[src/rtl/if_fetch_unit.sv]
// Instruction-fetch front end: owns the fetch PC, drives a variable-latency imem port and buffers words for IF/ID.
// Define FETCH_PERF_CNT_EN to add saturating perf_bubbles / perf_flushes counter ports.

// state   | meaning
// IDLE    | no request outstanding; issues one when a FIFO slot is guaranteed free
// WAIT    | request outstanding, data will be pushed on ack
// DROP    | request outstanding after a redirect, data discarded on ack
module if_fetch_unit #(
   parameter logic [31:0] RESET_PC = 32'h0000_3000,
   parameter int unsigned DEPTH    = 4,
   parameter logic [31:0] NOP_WORD = 32'h0000_0000
) (
   input  logic        clock,
   input  logic        reset,
   input  logic        id_ready,
   input  logic        redirect,
   input  logic [31:0] redirect_pc,
   output logic        imem_req,
   output logic [31:0] imem_addr,
   input  logic        imem_ack,
   input  logic [31:0] imem_rdata,
   output logic        valid_out,
   output logic [31:0] ins_out,
   output logic [31:0] npc_out
`ifdef FETCH_PERF_CNT_EN
   ,
   output logic [31:0] perf_bubbles,
   output logic [31:0] perf_flushes
`endif
);

   localparam int PW = (DEPTH > 1) ? $clog2(DEPTH) : 1;
   localparam int CW = $clog2(DEPTH + 1);
   localparam logic [CW-1:0] DEPTH_C = CW'(DEPTH);

   typedef enum logic [1:0] {
      ST_IDLE,
      ST_WAIT,
      ST_DROP
   } state_e;

   state_e        state_q, state_d;
   logic [31:0]   fetch_pc_q, fetch_pc_d;
   logic [31:0]   req_addr_q, req_addr_d;
   logic [31:0]   last_npc_q, last_npc_d;
   logic [PW-1:0] rd_ptr_q, rd_ptr_d;
   logic [PW-1:0] wr_ptr_q, wr_ptr_d;
   logic [CW-1:0] count_q, count_d;
   logic [63:0]   mem_q [DEPTH];
   logic [63:0]   mem_d [DEPTH];

   logic [63:0]   head;
   logic [CW-1:0] occupancy;
   logic          push;
   logic          pop;
   logic          can_issue;

   always_comb begin
      head      = mem_q[rd_ptr_q];
      valid_out = (count_q != '0);
      ins_out   = valid_out ? head[63:32] : NOP_WORD;
      npc_out   = valid_out ? head[31:0]  : last_npc_q;
      pop       = valid_out & id_ready & ~redirect;
      occupancy = count_q - CW'(pop);
      // Only issue when the word is certain to find a free slot on arrival.
      can_issue = ~reset & ~redirect & (occupancy < DEPTH_C);
   end

   always_comb begin
      state_d    = state_q;
      fetch_pc_d = fetch_pc_q;
      req_addr_d = req_addr_q;
      imem_req   = 1'b0;
      imem_addr  = req_addr_q;
      push       = 1'b0;

      case (state_q)
         ST_IDLE: begin
            imem_addr = fetch_pc_q;
            imem_req  = can_issue;
            if (can_issue) begin
               req_addr_d = fetch_pc_q;
               state_d    = ST_WAIT;
            end
         end
         ST_WAIT: begin
            imem_req = 1'b1;
            if (redirect) begin
               state_d = imem_ack ? ST_IDLE : ST_DROP;
            end else if (imem_ack) begin
               push       = 1'b1;
               fetch_pc_d = req_addr_q + 32'd4;
               state_d    = ST_IDLE;
            end
         end
         ST_DROP: begin
            imem_req = 1'b1;
            if (imem_ack) begin
               state_d = ST_IDLE;
            end
         end
         default: state_d = ST_IDLE;
      endcase

      if (redirect) begin
         fetch_pc_d = {redirect_pc[31:2], 2'b00};
      end
   end

   always_comb begin
      mem_d      = mem_q;
      rd_ptr_d   = rd_ptr_q;
      wr_ptr_d   = wr_ptr_q;
      count_d    = count_q;
      last_npc_d = npc_out;

      if (push) begin
         mem_d[wr_ptr_q] = {imem_rdata, req_addr_q + 32'd4};
      end

      if (redirect) begin
         rd_ptr_d = '0;
         wr_ptr_d = '0;
         count_d  = '0;
      end else begin
         if (push) wr_ptr_d = wr_ptr_q + PW'(1);
         if (pop)  rd_ptr_d = rd_ptr_q + PW'(1);
         count_d = count_q + CW'(push) - CW'(pop);
      end
   end

   always_ff @(posedge clock) begin
      if (reset) begin
         state_q    <= ST_IDLE;
         fetch_pc_q <= RESET_PC;
         req_addr_q <= RESET_PC;
         last_npc_q <= '0;
         rd_ptr_q   <= '0;
         wr_ptr_q   <= '0;
         count_q    <= '0;
      end else begin
         state_q    <= state_d;
         fetch_pc_q <= fetch_pc_d;
         req_addr_q <= req_addr_d;
         last_npc_q <= last_npc_d;
         rd_ptr_q   <= rd_ptr_d;
         wr_ptr_q   <= wr_ptr_d;
         count_q    <= count_d;
      end
   end

   // Storage needs no reset: entries are only visible while count_q covers them.
   always_ff @(posedge clock) begin
      mem_q <= mem_d;
   end

`ifdef FETCH_PERF_CNT_EN
   logic [31:0] perf_bubbles_q, perf_bubbles_d;
   logic [31:0] perf_flushes_q, perf_flushes_d;

   always_comb begin
      perf_bubbles_d = perf_bubbles_q;
      perf_flushes_d = perf_flushes_q;
      if (id_ready && !valid_out && (perf_bubbles_q != 32'hFFFF_FFFF)) begin
         perf_bubbles_d = perf_bubbles_q + 32'd1;
      end
      if (redirect && (perf_flushes_q != 32'hFFFF_FFFF)) begin
         perf_flushes_d = perf_flushes_q + 32'd1;
      end
   end

   always_ff @(posedge clock) begin
      if (reset) begin
         perf_bubbles_q <= '0;
         perf_flushes_q <= '0;
      end else begin
         perf_bubbles_q <= perf_bubbles_d;
         perf_flushes_q <= perf_flushes_d;
      end
   end

   assign perf_bubbles = perf_bubbles_q;
   assign perf_flushes = perf_flushes_q;
`endif

endmodule

[config.mk]
export PLATFORM = ihp-sg13g2
export DESIGN_NAME = if_fetch_unit
export DESIGN_NICKNAME = d
export VERILOG_FILES = /design/src/rtl/if_fetch_unit.sv
export SDC_FILE = /design/constraint.sdc
export NUM_CORES = 1
export LEC_CHECK = 0
export ABC_AREA = 0
export BUFFER_PORTS_ARGS = -buffer_cell sg13g2_buf_2
export CORE_MARGIN = 18
export CORE_UTILIZATION = 35
export CTS_CLUSTER_DIAMETER = 60
export DETAILED_ROUTE_END_ITERATION = 8
export PLACE_DENSITY = 0.58
export SYNTH_ARGS = -nofsm -noshare
export SYNTH_HDL_FRONTEND = slang
export SYNTH_SLANG_ARGS = --single-unit
[constraint.sdc]
create_clock -name clock -period 2.17 [get_ports clock]
set_clock_uncertainty 0.1 [all_clocks]
set_input_delay 0.434 -clock clock [delete_from_list [all_inputs] [get_ports clock]]
set_output_delay 0.434 -clock clock [all_outputs]
set_load 0.01 [all_outputs]
After elaboration in Yosys (flattened, before gate mapping):

Index checks and enable logic that the tools add are counted.

* bitwise logic cells: 8
* reduce and logical (&&, ||, !) cells: 10
* $lt $le $gt $ge: 4
* equal/unequal tests: 3
* $add $sub $neg: 6
* muxes and demuxes: 21

Operators with widths (number)
* bitwise mux 256 bit: 1
* 2-to-1 mux 32 bit: 6
* 2-to-1 mux 64 bit: 3
* binary-select mux 64 bit (select 2 bit): 1
* demux 64 bit (select 2 bit): 1
* adder 32 x 3 -> 32 bit (second input constant): 1
* 2-to-1 mux 2 bit: 4
* >= comparator 3 bit (second input constant): 2
* NOT 2 -> 3 bit: 2
* case mux 2 bit (3 select lines): 1
* AND reduction 2 bit: 3
* subtractor 3 x 1 -> 3 bit: 2
* adder 2 x 1 -> 2 bit (second input constant): 2
* bitwise AND 1 bit: 4
* nonzero test 2 bit: 2
* OR reduction 2 bit: 2
* adder 3 x 1 -> 3 bit: 1
* less-than comparator 3 x 1 -> 1 bit (second input constant): 1
* less-than comparator 3 bit (second input constant): 1
* 2-to-1 mux 1 bit: 3
* nonzero test 3 bit: 1
* == test 2 x 1 -> 1 bit (second input constant): 1
* == test 2 bit (second input constant): 1
* logical NOT 2 bit: 1
* other kinds (4): 5

* input port bits: 69
* flip-flop bits (word level): 361
* output and inout port bits: 98

Depth between registers and ports, before layout:

Gate-level depths: netlist (run 1).

* depth after elaboration: 8
* mapped depth: 9

Least setup slack after synthesis (run 1):

OpenSTA, ideal clock, no wires.

* path type: input port to output port
* start point: input port redirect
* end point: output port imem_req
* cell stages on the path: 7
* arrival: 1193 ps
* buffers on the path: 4
* setup slack: 443 ps
* cell sequence: buf_2 -> nor2_1 -> nand3b_1 -> buf_1 -> buf_2 -> buf_1 -> o21ai_1

* cells in the longest elaborated chain, start to end: 6

Ends and longest elaborated chain
* start: declaration: line 16 `input logic redirect,`
* NOT 1 bit (*): line 63, 66
* bitwise AND 1 bit: line 63 `pop = valid_out & id_ready & ~redirect;`
* subtractor 3 x 1 -> 3 bit: line 64 `occupancy = count_q - CW'(pop);`
* less-than comparator 3 bit: line 66 `can_issue = ~reset & ~redirect & (occupancy < DEPTH_C);`
* bitwise AND 1 bit (*): line 66
* case mux 1 bit (2 select lines) (*): line 77 `case (state_q)`
* end: declaration: line 18 `output logic imem_req,`

Mark *: on every way between the ends. The rest lies on a longest branch, timed or not.

Worst setup path in the final report (run 1):

* start point: register rd_ptr_q[1]
* end point: output port ins_out[25]

* cells in the longest elaborated chain, start to end: 5

Ends and longest elaborated chain
* start: declaration: line 46 `logic [PW-1:0] rd_ptr_q, rd_ptr_d;`
* start signal: assignment: line 146 `rd_ptr_q <= rd_ptr_d;`
* NOT 2 -> 3 bit (not written as such): line 59 `head = mem_q[rd_ptr_q];`
* binary-select mux 64 bit (select 2 bit): line 59
* 2-to-1 mux 64 bit (not written as such) (2 in a row): line 59
* 2-to-1 mux 32 bit: line 61 `ins_out = valid_out ? head[63:32] : NOP_WORD;`
* end: declaration: line 23 `output logic [31:0] ins_out,`

Every way passes these cells. The select of a mux whose other input is x is not followed.

==> results.json, run 1 <==
{
  "status": "finished clean",
  "grt_max_degree": 9,
  "diodes": 0,
  "rsz0062_at_grt": "false",
  "p_sw_share_pct": 16.2,
  "synthTopCellsByCount": "dfrbpq_1 (361), mux2_1 (207), o21ai_1 (119)",
  "dr.pass1.iters": 5,
  "wirelength_mm": 61.6,
  "worst-path-max-fanout": 8,
  "synth_top_area_cell": "dfrbpq_1",
  "wl_per_cell_um": 29.7,
  "taps": 0,
  "slew_violations": 0,
  "initial_utilization_pct": 35.4,
  "synth_area_um2": 31000,
  "clkTransAtPathRegs_ns": 0.02,
  "core-area_um2": 87600,
  "nets": 2117,
  "route.metal3.wl_mm": 28.9,
  "fmax_mhz": 512,
  "dieArea_um2": 111000,
  "cts_tree": "done",
  "drv_fanout": 0,
  "cts_buffer_depth": 3,
  "ff_latch_area_um2": 17700,
  "hold_path.class": "reg -> reg",
  "ys_top_cells_by_area": "dfrbpq_1 (57%), mux2_1 (12%), mux4_1 (7.9%), o21ai_1 (3.5%), nand2_1 (2.6%)",
  "p_int_w": 0.0152,
  "drcViolationCount": 0,
  "ctsHoldBuffers": 0,
  "vias_per_cell": 5.54,
  "clk_latency_ns": 0.29,
  "via_count": 11500,
  "p_per_area_nw_per_um2": 465,
  "cpLargestDelayFamily": "buffers and inverters",
  "p_comb_share_pct": 6.5,
  "p_leak_nw": 3300,
  "grt_pass1_vias": 12700,
  "cp_num_buf_inv": 3,
  "grt_first_pass_wirelength_mm": 92.9,
  "ir_drop_v": 0.00619,
  "grt_usage_pct": 7.15,
  "dp_hpwl_mm": 47.9,
  "metal2_length_mm": 32.5,
  "core.rowCount": 78,
  "power_switching_w": 0.00292,
  "max_slew_margin_pct": 84.2,
  "ys.flop_type": "dfrbpq_1",
  "whs_ns": 0.182,
  "clock-sinks": 361,
  "design.portCount": 167,
  "worst_ep_arrival_time_ns": 1.42,
  "finalSetupTns_ns": 0,
  "maxCapViolations": 0,
  "multiInputGateArea_um2": 12000,
  "drive_above_1_share_pct": 15.8,
  "n_fill_cell": 5060,
  "wl_metal4_um": 202,
  "synth_most_common_cell": "dfrbpq_1",
  "critical-path-top-cell-by-count": "buf_2",
  "seqPwrFrac_pct": 53.6,
  "ys_seq_area_share_pct": 57.0,
  "yosys_warnings": 1,
  "critPathRequiredTime_ns": 1.64,
  "cts_made_buffers": 65,
  "start_kind": "register",
  "ys_ff_latch": 361,
  "hold_viol_final": 0,
  "worstMarginPinSlew_ns": 0.396,
  "yosysUniqueCellTypes": 35,
  "post-cts-setup-buffers": 0,
  "avgSynthCellArea_um2": 21.9,
  "area_growth_pct": 25.3,
  "end_kind": "output port",
  "root_buffer": "buf_16",
  "clockPowerShare_pct": 40.0,
  "crit_path_max_incr_delay_ns": 0.34,
  "port_buffers": 164,
  "cts_htree_levels": 3,
  "antenna_found_initial": 0,
  "die_w_um": 334,
  "synth_top_cell_area_share_pct": 57.0,
  "place_congestion": 0.529,
  "setup_viol": 0,
  "die_h_um": 334,
  "path_cells": "buf_2 > buf_2 > mux4_1 > nor2b_1 > buf_2",
  "crit_slowest_cell": "dfrbpq_1",
  "period_needed_ns": 1.95,
  "crit_type": "reg -> out",
  "timing.final.crit_share_pct": 90.0,
  "dr.first_iter.drc_count": 416,
  "synthCells": 1420,
  "ant_nets": 0,
  "grt.overflow.total": 0
}
==> area by class of cell <==
class | count | area share, %
clock buffers | 77 | 8.59
clock inverters | 18 | 0.340
inverters | 28 | 0.392
multi-input cells | 902 | 30.9
flip-flops and latches | 361 | 45.5
tie cells | 361 | 6.73
repair buffers | 329 | 7.55
==> worst paths after layout <==
check	from	slack, ns	end	cells after the start
setup / recovery	rd_ptr_q[1]	0.22	ins_out[25]	5
hold / removal	mem_q[157]	0.18	mem_q[157]	2
setup reg to reg	req_addr_q[14]	0.38	mem_q[223]	6
hold reg to reg	mem_q[157]	0.18	mem_q[157]	2
==> stage by stage <==
stage	worst slack (ns)	instance area [um2]	util, %	total power (W)	cells
floorplan	0.443	33700	-	0.0106	1780
global placement	0.299	35400	40.4	0.0109	1981
detailed placement	0.275	35400	40.4	0.0109	1981
CTS	0.00585	38900	44.4	0.0182	2076
global route	0.00402	38900	44.4	0.0186	2076
finish	0.218	38900	44.4	0.0181	2076
==> flip-flops by register name, indices dropped and copies added, names as in the netlist <==
name        count
fetch_pc_q     32
wr_ptr_q        2
req_addr_q     32
state_q         2
count_q         3
last_npc_q     32
mem_q         256
rd_ptr_q        2
==> worst min-delay path, cell delays in order (launching register included) <==
cell and delay (ns):
dfrbpq_1 0.17, nand2_1 0.04, o21ai_1 0.04
==> kinds of logic (layout without fill, tap and decap cells) <==
kind of cell,Yosys count,after routing,synth area share [%]
DFF,361,361,57.0
buffers and inverters,156,452,4.24
other,1,361,0.0234
and+or+nand+nor,379,379,10.8
xor gates and xnor gates,31,31,1.45
muxes,271,271,20.0
AOI/OAI and AO/OA,221,221,6.61
==> power by group through the flow <==
stage	logic [W]	registers, W	clock network, W
2_1_floorplan	0.000848	0.00971	0
4_1_cts	0.00118	0.00969	0.00730
3_5_place_dp	0.00117	0.00976	0
3_3_place_gp	0.00116	0.00975	0
5_1_grt	0.00129	0.00972	0.00757
6_report	0.00117	0.00969	0.00722
==> layout by cell type, fill, tap and decap left out, types with 81 or more instances in the layout <==
cell type and instances:
o21ai_1 119, buf_2 204, nand2_1 110, buf_1 108, nor2b_1 81, a21oi_1 81
mux2_1 207, tiehi 361, dfrbpq_1 360, nor2_1 85
==> per-layer routing <==
layer | share of wire, % | global-route usage (%) | vias up
Metal5 | 0.032 | 0 | -
Metal4 | 0.33 | 0.0190 | 6
Metal3 | 47 | 12.3 | 71
Metal2 | 53 | 16.7 | 5166
Metal1 | - | - | 6268
==> what timing repair did <==
item,in CTS,in global routing
setup endpoints to repair,7,38
gates resized for setup,2,6
cloned,0,0
Power figures use the tool's default switching activity.
==> run 2, diff against run 1 <==
--- a/config.mk
+++ b/config.mk
@@ -11,7 +11,6 @@
 export CORE_UTILIZATION = 35
 export CTS_CLUSTER_DIAMETER = 60
 export DETAILED_ROUTE_END_ITERATION = 8
-export PLACE_DENSITY = 0.58
 export SYNTH_ARGS = -nofsm -noshare
 export SYNTH_HDL_FRONTEND = slang
 export SYNTH_SLANG_ARGS = --single-unit
==> run 2 against run 1 <==
Effect of this change:
- combinational power about the same
- via count increased by 1.9%
- highest routed layer is now Metal4
- final cell count decreased by 0.29%
- clock power decreased by 3%
- critical endpoint is now npc_out[10]
- die area unchanged
- fmax decreased by 2.3%
- first-iteration DRC count increased by 19%
- largest cell class unchanged
==> results.json, run 2 (synthesis gave the netlist of run 1 again) <==
{
  "clock-sinks": 361,
  "place_congestion": 0.522,
  "cts_resized": 2,
  "whs_ns": 0.182,
  "area_growth_pct": 25.1,
  "worst-path-max-fanout": 8,
  "metal2_length_mm": 31.9,
  "core.rowCount": 78,
  "crit_path_max_incr_delay_ns": 0.27,
  "max_slew_margin_pct": 83.9,
  "largest_reg_flops": 256,
  "diodes": 0,
  "start_kind": "register",
  "rsz0062_at_grt": "false",
  "setup_viol": 0,
  "drcViolationCount": 0,
  "root_buffer": "buf_16",
  "finalSetupTns_ns": 0,
  "dp_hpwl_mm": 47.4,
  "cts_htree_levels": 3,
  "core-area_um2": 87600,
  "dr.pass1.iters": 5,
  "nets": 2119,
  "grt.overflow.total": 0,
  "ctsHoldBuffers": 0,
  "worst_ep_arrival_time_ns": 1.46,
  "drv_fanout": 0,
  "slew_violations": 0,
  "cts_tree": "done",
  "clk_latency_ns": 0.28,
  "seqPwrFrac_pct": 54.2,
  "period_needed_ns": 2.00,
  "die_w_um": 334,
  "grt_first_pass_wirelength_mm": 93.7,
  "p_leak_nw": 3300,
  "n_fill_cell": 5057,
  "ir_drop_v": 0.00647,
  "clockPowerShare_pct": 39.3,
  "maxCapViolations": 0,
  "p_comb_share_pct": 6.5,
  "via_count": 11700,
  "timing.final.crit_share_pct": 92.1,
  "p_int_w": 0.0150,
  "dr.first_iter.drc_count": 493,
  "cts_buffer_depth": 3,
  "wirelength_mm": 61.3,
  "post-cts-setup-buffers": 0,
  "grt_pass1_vias": 12800,
  "p_per_area_nw_per_um2": 461,
  "ant_nets": 0,
  "grt_max_degree": 9,
  "wl_per_cell_um": 29.6,
  "regMostFlops": "mem_q",
  "vias_per_cell": 5.67,
  "crit_slowest_cell": "buf_1",
  "hold_viol_final": 0,
  "status": "finished clean",
  "grt_usage_pct": 7.17,
  "wl_metal4_um": 583,
  "multiInputGateArea_um2": 12000,
  "cts_made_buffers": 62,
  "drive_above_1_share_pct": 14.7,
  "fmax_mhz": 501,
  "initial_utilization_pct": 35.4,
  "dieArea_um2": 111000,
  "taps": 0,
  "design.portCount": 167,
  "route.metal3.wl_mm": 28.8,
  "hold_path.class": "reg -> reg",
  "antenna_found_initial": 0,
  "ff_latch_area_um2": 17700,
  "mostFrequentLayoutCells": "tiehi (361), dfrbpq_1 (360), mux2_1 (207)",
  "p_sw_share_pct": 16.1,
  "die_h_um": 334,
  "crit_type": "reg -> out",
  "power_switching_w": 0.00287,
  "critical-path-top-cell-by-count": "buf_1",
  "port_buffers": 164,
  "clkTransAtPathRegs_ns": 0.02,
  "worstMarginPinSlew_ns": 0.404,
  "critPathRequiredTime_ns": 1.64,
  "final_common_cell": "tiehi",
  "path_cells": "nor3_1 > buf_1 > buf_1 > mux2_1 > buf_2",
  "end_kind": "output port"
}
==> run 2: cell count changes in the layout (fill, tap and decap cells not counted), sizes merged <==
cell  before  now
buf      406  408
inv       46   38
==> run 2: final timing paths <==
kind	start	end	slack (ns)	cells past startpoint
setup reg to reg	req_addr_q[3]	mem_q[23]	0.38	6
hold / removal	mem_q[143]	mem_q[143]	0.18	2
setup / recovery	count_q[1]	npc_out[10]	0.17	5
hold reg to reg	mem_q[143]	mem_q[143]	0.18	2
==> run 2: cell type report <==
type	count	area share (%)
Multi-Input combinational cell	902	31.0
Sequential cell	361	45.5
Timing Repair Buffer	334	7.75
Inverter	28	0.392
Clock inverter	10	0.210
Tie cell	361	6.75
Clock buffer	74	8.36
==> run 2: worst max-delay path, delay by kind of cell, from the launching register on <==
kind,cells,cell delay [ns]
buffers and inverters,3,0.58
DFF,1,0.21
muxes,1,0.23
and+or+nand+nor,1,0.15
==> run 2: per-stage QoR <==
stage / worst slack [ns] / total power [W] / std cells / utilization [%] / instance area [um2]
6_report: 0.172 / 0.0179 / 2070 / 44.3 / 38800
5_1_grt: 0.00638 / 0.0184 / 2070 / 44.3 / 38800
4_1_cts: 0.0195 / 0.0180 / 2070 / 44.3 / 38800
3_5_place_dp: 0.151 / 0.0109 / 1986 / 40.5 / 35500
3_3_place_gp: 0.183 / 0.0109 / 1986 / 40.5 / 35500
2_1_floorplan: 0.443 / 0.0106 / 1780 / - / 33700
==> run 2: metal layers <==
| metal | GRT usage, % | share of wire [%] | vias to the layer above |
|---|---|---|---|
| Metal1 | - | - | 6253 |
| Metal2 | 16.8 | 52 | 5376 |
| Metal4 | 0 | 0.95 | 0 |
| Metal5 | 0 | 0 | - |
| Metal3 | 12.3 | 47 | 102 |
==> run 2: power groups by stage <==
stage	Sequential (W)	Combinational (W)	Clock (W)
2_1_floorplan	0.00971	0.000848	0
3_3_place_gp	0.00975	0.00116	0
3_5_place_dp	0.00976	0.00117	0
4_1_cts	0.00969	0.00118	0.00709
5_1_grt	0.00972	0.00129	0.00736
6_report	0.00969	0.00117	0.00702
==> run 3, diff against run 2 <==
--- a/config.mk
+++ b/config.mk
@@ -11,6 +11,7 @@
 export CORE_UTILIZATION = 35
 export CTS_CLUSTER_DIAMETER = 60
 export DETAILED_ROUTE_END_ITERATION = 8
+export RECOVER_POWER = 100
 export SYNTH_ARGS = -nofsm -noshare
 export SYNTH_HDL_FRONTEND = slang
 export SYNTH_SLANG_ARGS = --single-unit
==> run 3 against run 2 <==
Effect of this change:
- utilization decreased by 0.58 points
- final area fell by 1.3%
- global-route usage did not move
- worst hold slack about the same
- non-clock buffer count stayed put
- critical path depth is 1 higher
- critical path type unchanged
- critical endpoint is now imem_addr[19]
- largest cell class unchanged
==> results.json, run 3 (synthesis gave the netlist of run 1 again) <==
{
  "status": "finished clean",
  "cts_tree": "done",
  "n_fill_cell": 5140,
  "clk_latency_ns": 0.28,
  "final_common_cell": "tiehi",
  "root_buffer": "buf_16",
  "p_per_area_nw_per_um2": 466,
  "p_sw_share_pct": 16.1,
  "layoutNonFillerInstCount": 2070,
  "p_leak_nw": 3300,
  "hold_path.class": "reg -> reg",
  "max_slew_margin_pct": 84.9,
  "place_inst": 1986,
  "vias_per_cell": 5.65,
  "whs_endpoint": "mem_q[143]",
  "fmax_mhz": 495,
  "hold_start": "mem_q[143]",
  "cts_buffer_depth": 3,
  "dp_slack_ns": 0.151,
  "clock-sinks": 361,
  "mostFrequentLayoutCells": "tiehi (361), dfrbpq_1 (360), buf_1 (242)",
  "fin_util_pct": 43.7,
  "wirelength_mm": 61.2,
  "wl_per_cell_um": 29.6,
  "drive_above_1_share_pct": 8.45,
  "worst_ep_arrival_time_ns": 1.49,
  "ff2ff_path_depth": 6,
  "grt_first_pass_wirelength_mm": 93.7,
  "holdPathStages": 2,
  "end_kind": "output port",
  "design_area_um2": 38300,
  "dp_hpwl_mm": 47.4,
  "cts_made_buffers": 62,
  "grt_pass1_vias": 12800,
  "clockPowerShare_pct": 39.3,
  "route.metal3.wl_mm": 28.8,
  "dr.first_iter.drc_count": 415,
  "period_needed_ns": 2.02,
  "grt.overflow.total": 0,
  "area_growth_pct": 23.4,
  "dpl_cell_area_um2": 35500,
  "p_int_w": 0.0150,
  "clkTransAtPathRegs_ns": 0.03,
  "via_count": 11700,
  "power_switching_w": 0.00287,
  "design.portCount": 167,
  "reg2reg_to": "mem_q[126]",
  "core.rowCount": 78,
  "die_w_um": 334,
  "hold_viol_final": 0,
  "p_comb_share_pct": 6.4,
  "core-area_um2": 87600,
  "seqPwrFrac_pct": 54.3,
  "drv_fanout": 0,
  "diodes": 0,
  "port_buffers": 164,
  "crit_type": "reg -> out",
  "maxCapViolations": 0,
  "initial_utilization_pct": 35.4,
  "slew_violations": 0,
  "timing.final.ws_setup_ns": 0.149,
  "start_kind": "register",
  "wl_metal4_um": 418,
  "metal2_length_mm": 32.0,
  "ir_drop_v": 0.00503,
  "nets": 2119,
  "place_congestion": 0.522,
  "ant_nets": 0,
  "taps": 0,
  "rsz0062_at_grt": "false",
  "regMostFlops": "mem_q",
  "critPathRequiredTime_ns": 1.64,
  "antenna_found_initial": 0,
  "largest_reg_flops": 256,
  "timing.final.crit_share_pct": 93.1,
  "cts_htree_levels": 3,
  "grt_usage_pct": 7.17,
  "regToRegSetupSlack_ns": 0.24,
  "finalSetupTns_ns": 0,
  "dr.pass1.iters": 4,
  "grt_max_degree": 9,
  "die_h_um": 334,
  "dieArea_um2": 111000,
  "setup_viol": 0,
  "worstMarginPinSlew_ns": 0.379,
  "worst-path-max-fanout": 8,
  "drcViolationCount": 0,
  "reg2reg_from": "state_q[0]"
}
## run 3: cell types whose count changed in the layout (fill, tap and decap cells not counted), moves of 5 or more
cell    before  now
nor3_1      20   30
buf_2      186   88
buf_8       17    7
nor4_1       1    6
nor3_2      10    0
nor4_2       5    0
buf_1      129  242
buf_4        7    2
## run 3: worst max-delay path: stages (launching register included)
cell      delay, ns
dfrbpq_1       0.20
nor2_1         0.08
buf_1          0.25
buf_2          0.19
buf_1          0.18
mux2_1         0.20
buf_2          0.09
## run 3: layout make-up
type	instances	area, um2	share of cell area (%)
Sequential cell	361	17700	46.1
Multi-Input combinational cell	902	11900	31.1
Clock buffer	74	3250	8.47
Timing Repair Buffer	334	2630	6.86
Tie cell	361	2620	6.84
Inverter	28	152	0.398
Clock inverter	10	81.6	0.213
## run 3: power groups by stage
stage	logic (W)	registers, W	clock network (W)
2_1_floorplan	0.000848	0.00971	0
3_3_place_gp	0.00116	0.00975	0
3_5_place_dp	0.00117	0.00976	0
4_1_cts	0.00118	0.00969	0.00709
5_1_grt	0.00127	0.00972	0.00736
6_report	0.00115	0.00969	0.00703
## run 3: worst max-delay path by stage
stage | endpoint | cells after the start | from | slack, ns
after CTS | npc_out[24] | 5 | rd_ptr_q[0] | 0.02
final | imem_addr[19] | 6 | state_q[0] | 0.15
after global placement | mem_q[161] | 6 | imem_ack | 0.18
after floorplan | imem_req | 7 | redirect | 0.44
after detailed placement | mem_q[161] | 6 | imem_ack | 0.15
after global routing | npc_out[10] | 5 | count_q[1] | 0.006
## run 3: layer usage
layer	track usage (%)	part of all wire (%)	up-vias
Metal5	0	0.020	-
Metal2	16.8	52	5354
Metal1	-	-	6254
Metal4	0	0.68	2
Metal3	12.3	47	85
## run 3: stage by stage
step                      hold WS (ns)  total power, W
after global routing             0.175          0.0183
after CTS                        0.171          0.0180
after detailed placement         0.177          0.0109
after global placement           0.171          0.0109
after floorplan                  0.162          0.0106
final                            0.182          0.0179
## run 3: what timing repair did
action | in CTS | in global routing
endpoints found under the setup margin | 5 | 25
pin swaps | 0 | 0
setup buffers | 0 | 0
hold buffers | 0 | 0
gates resized for setup | 2 | 3
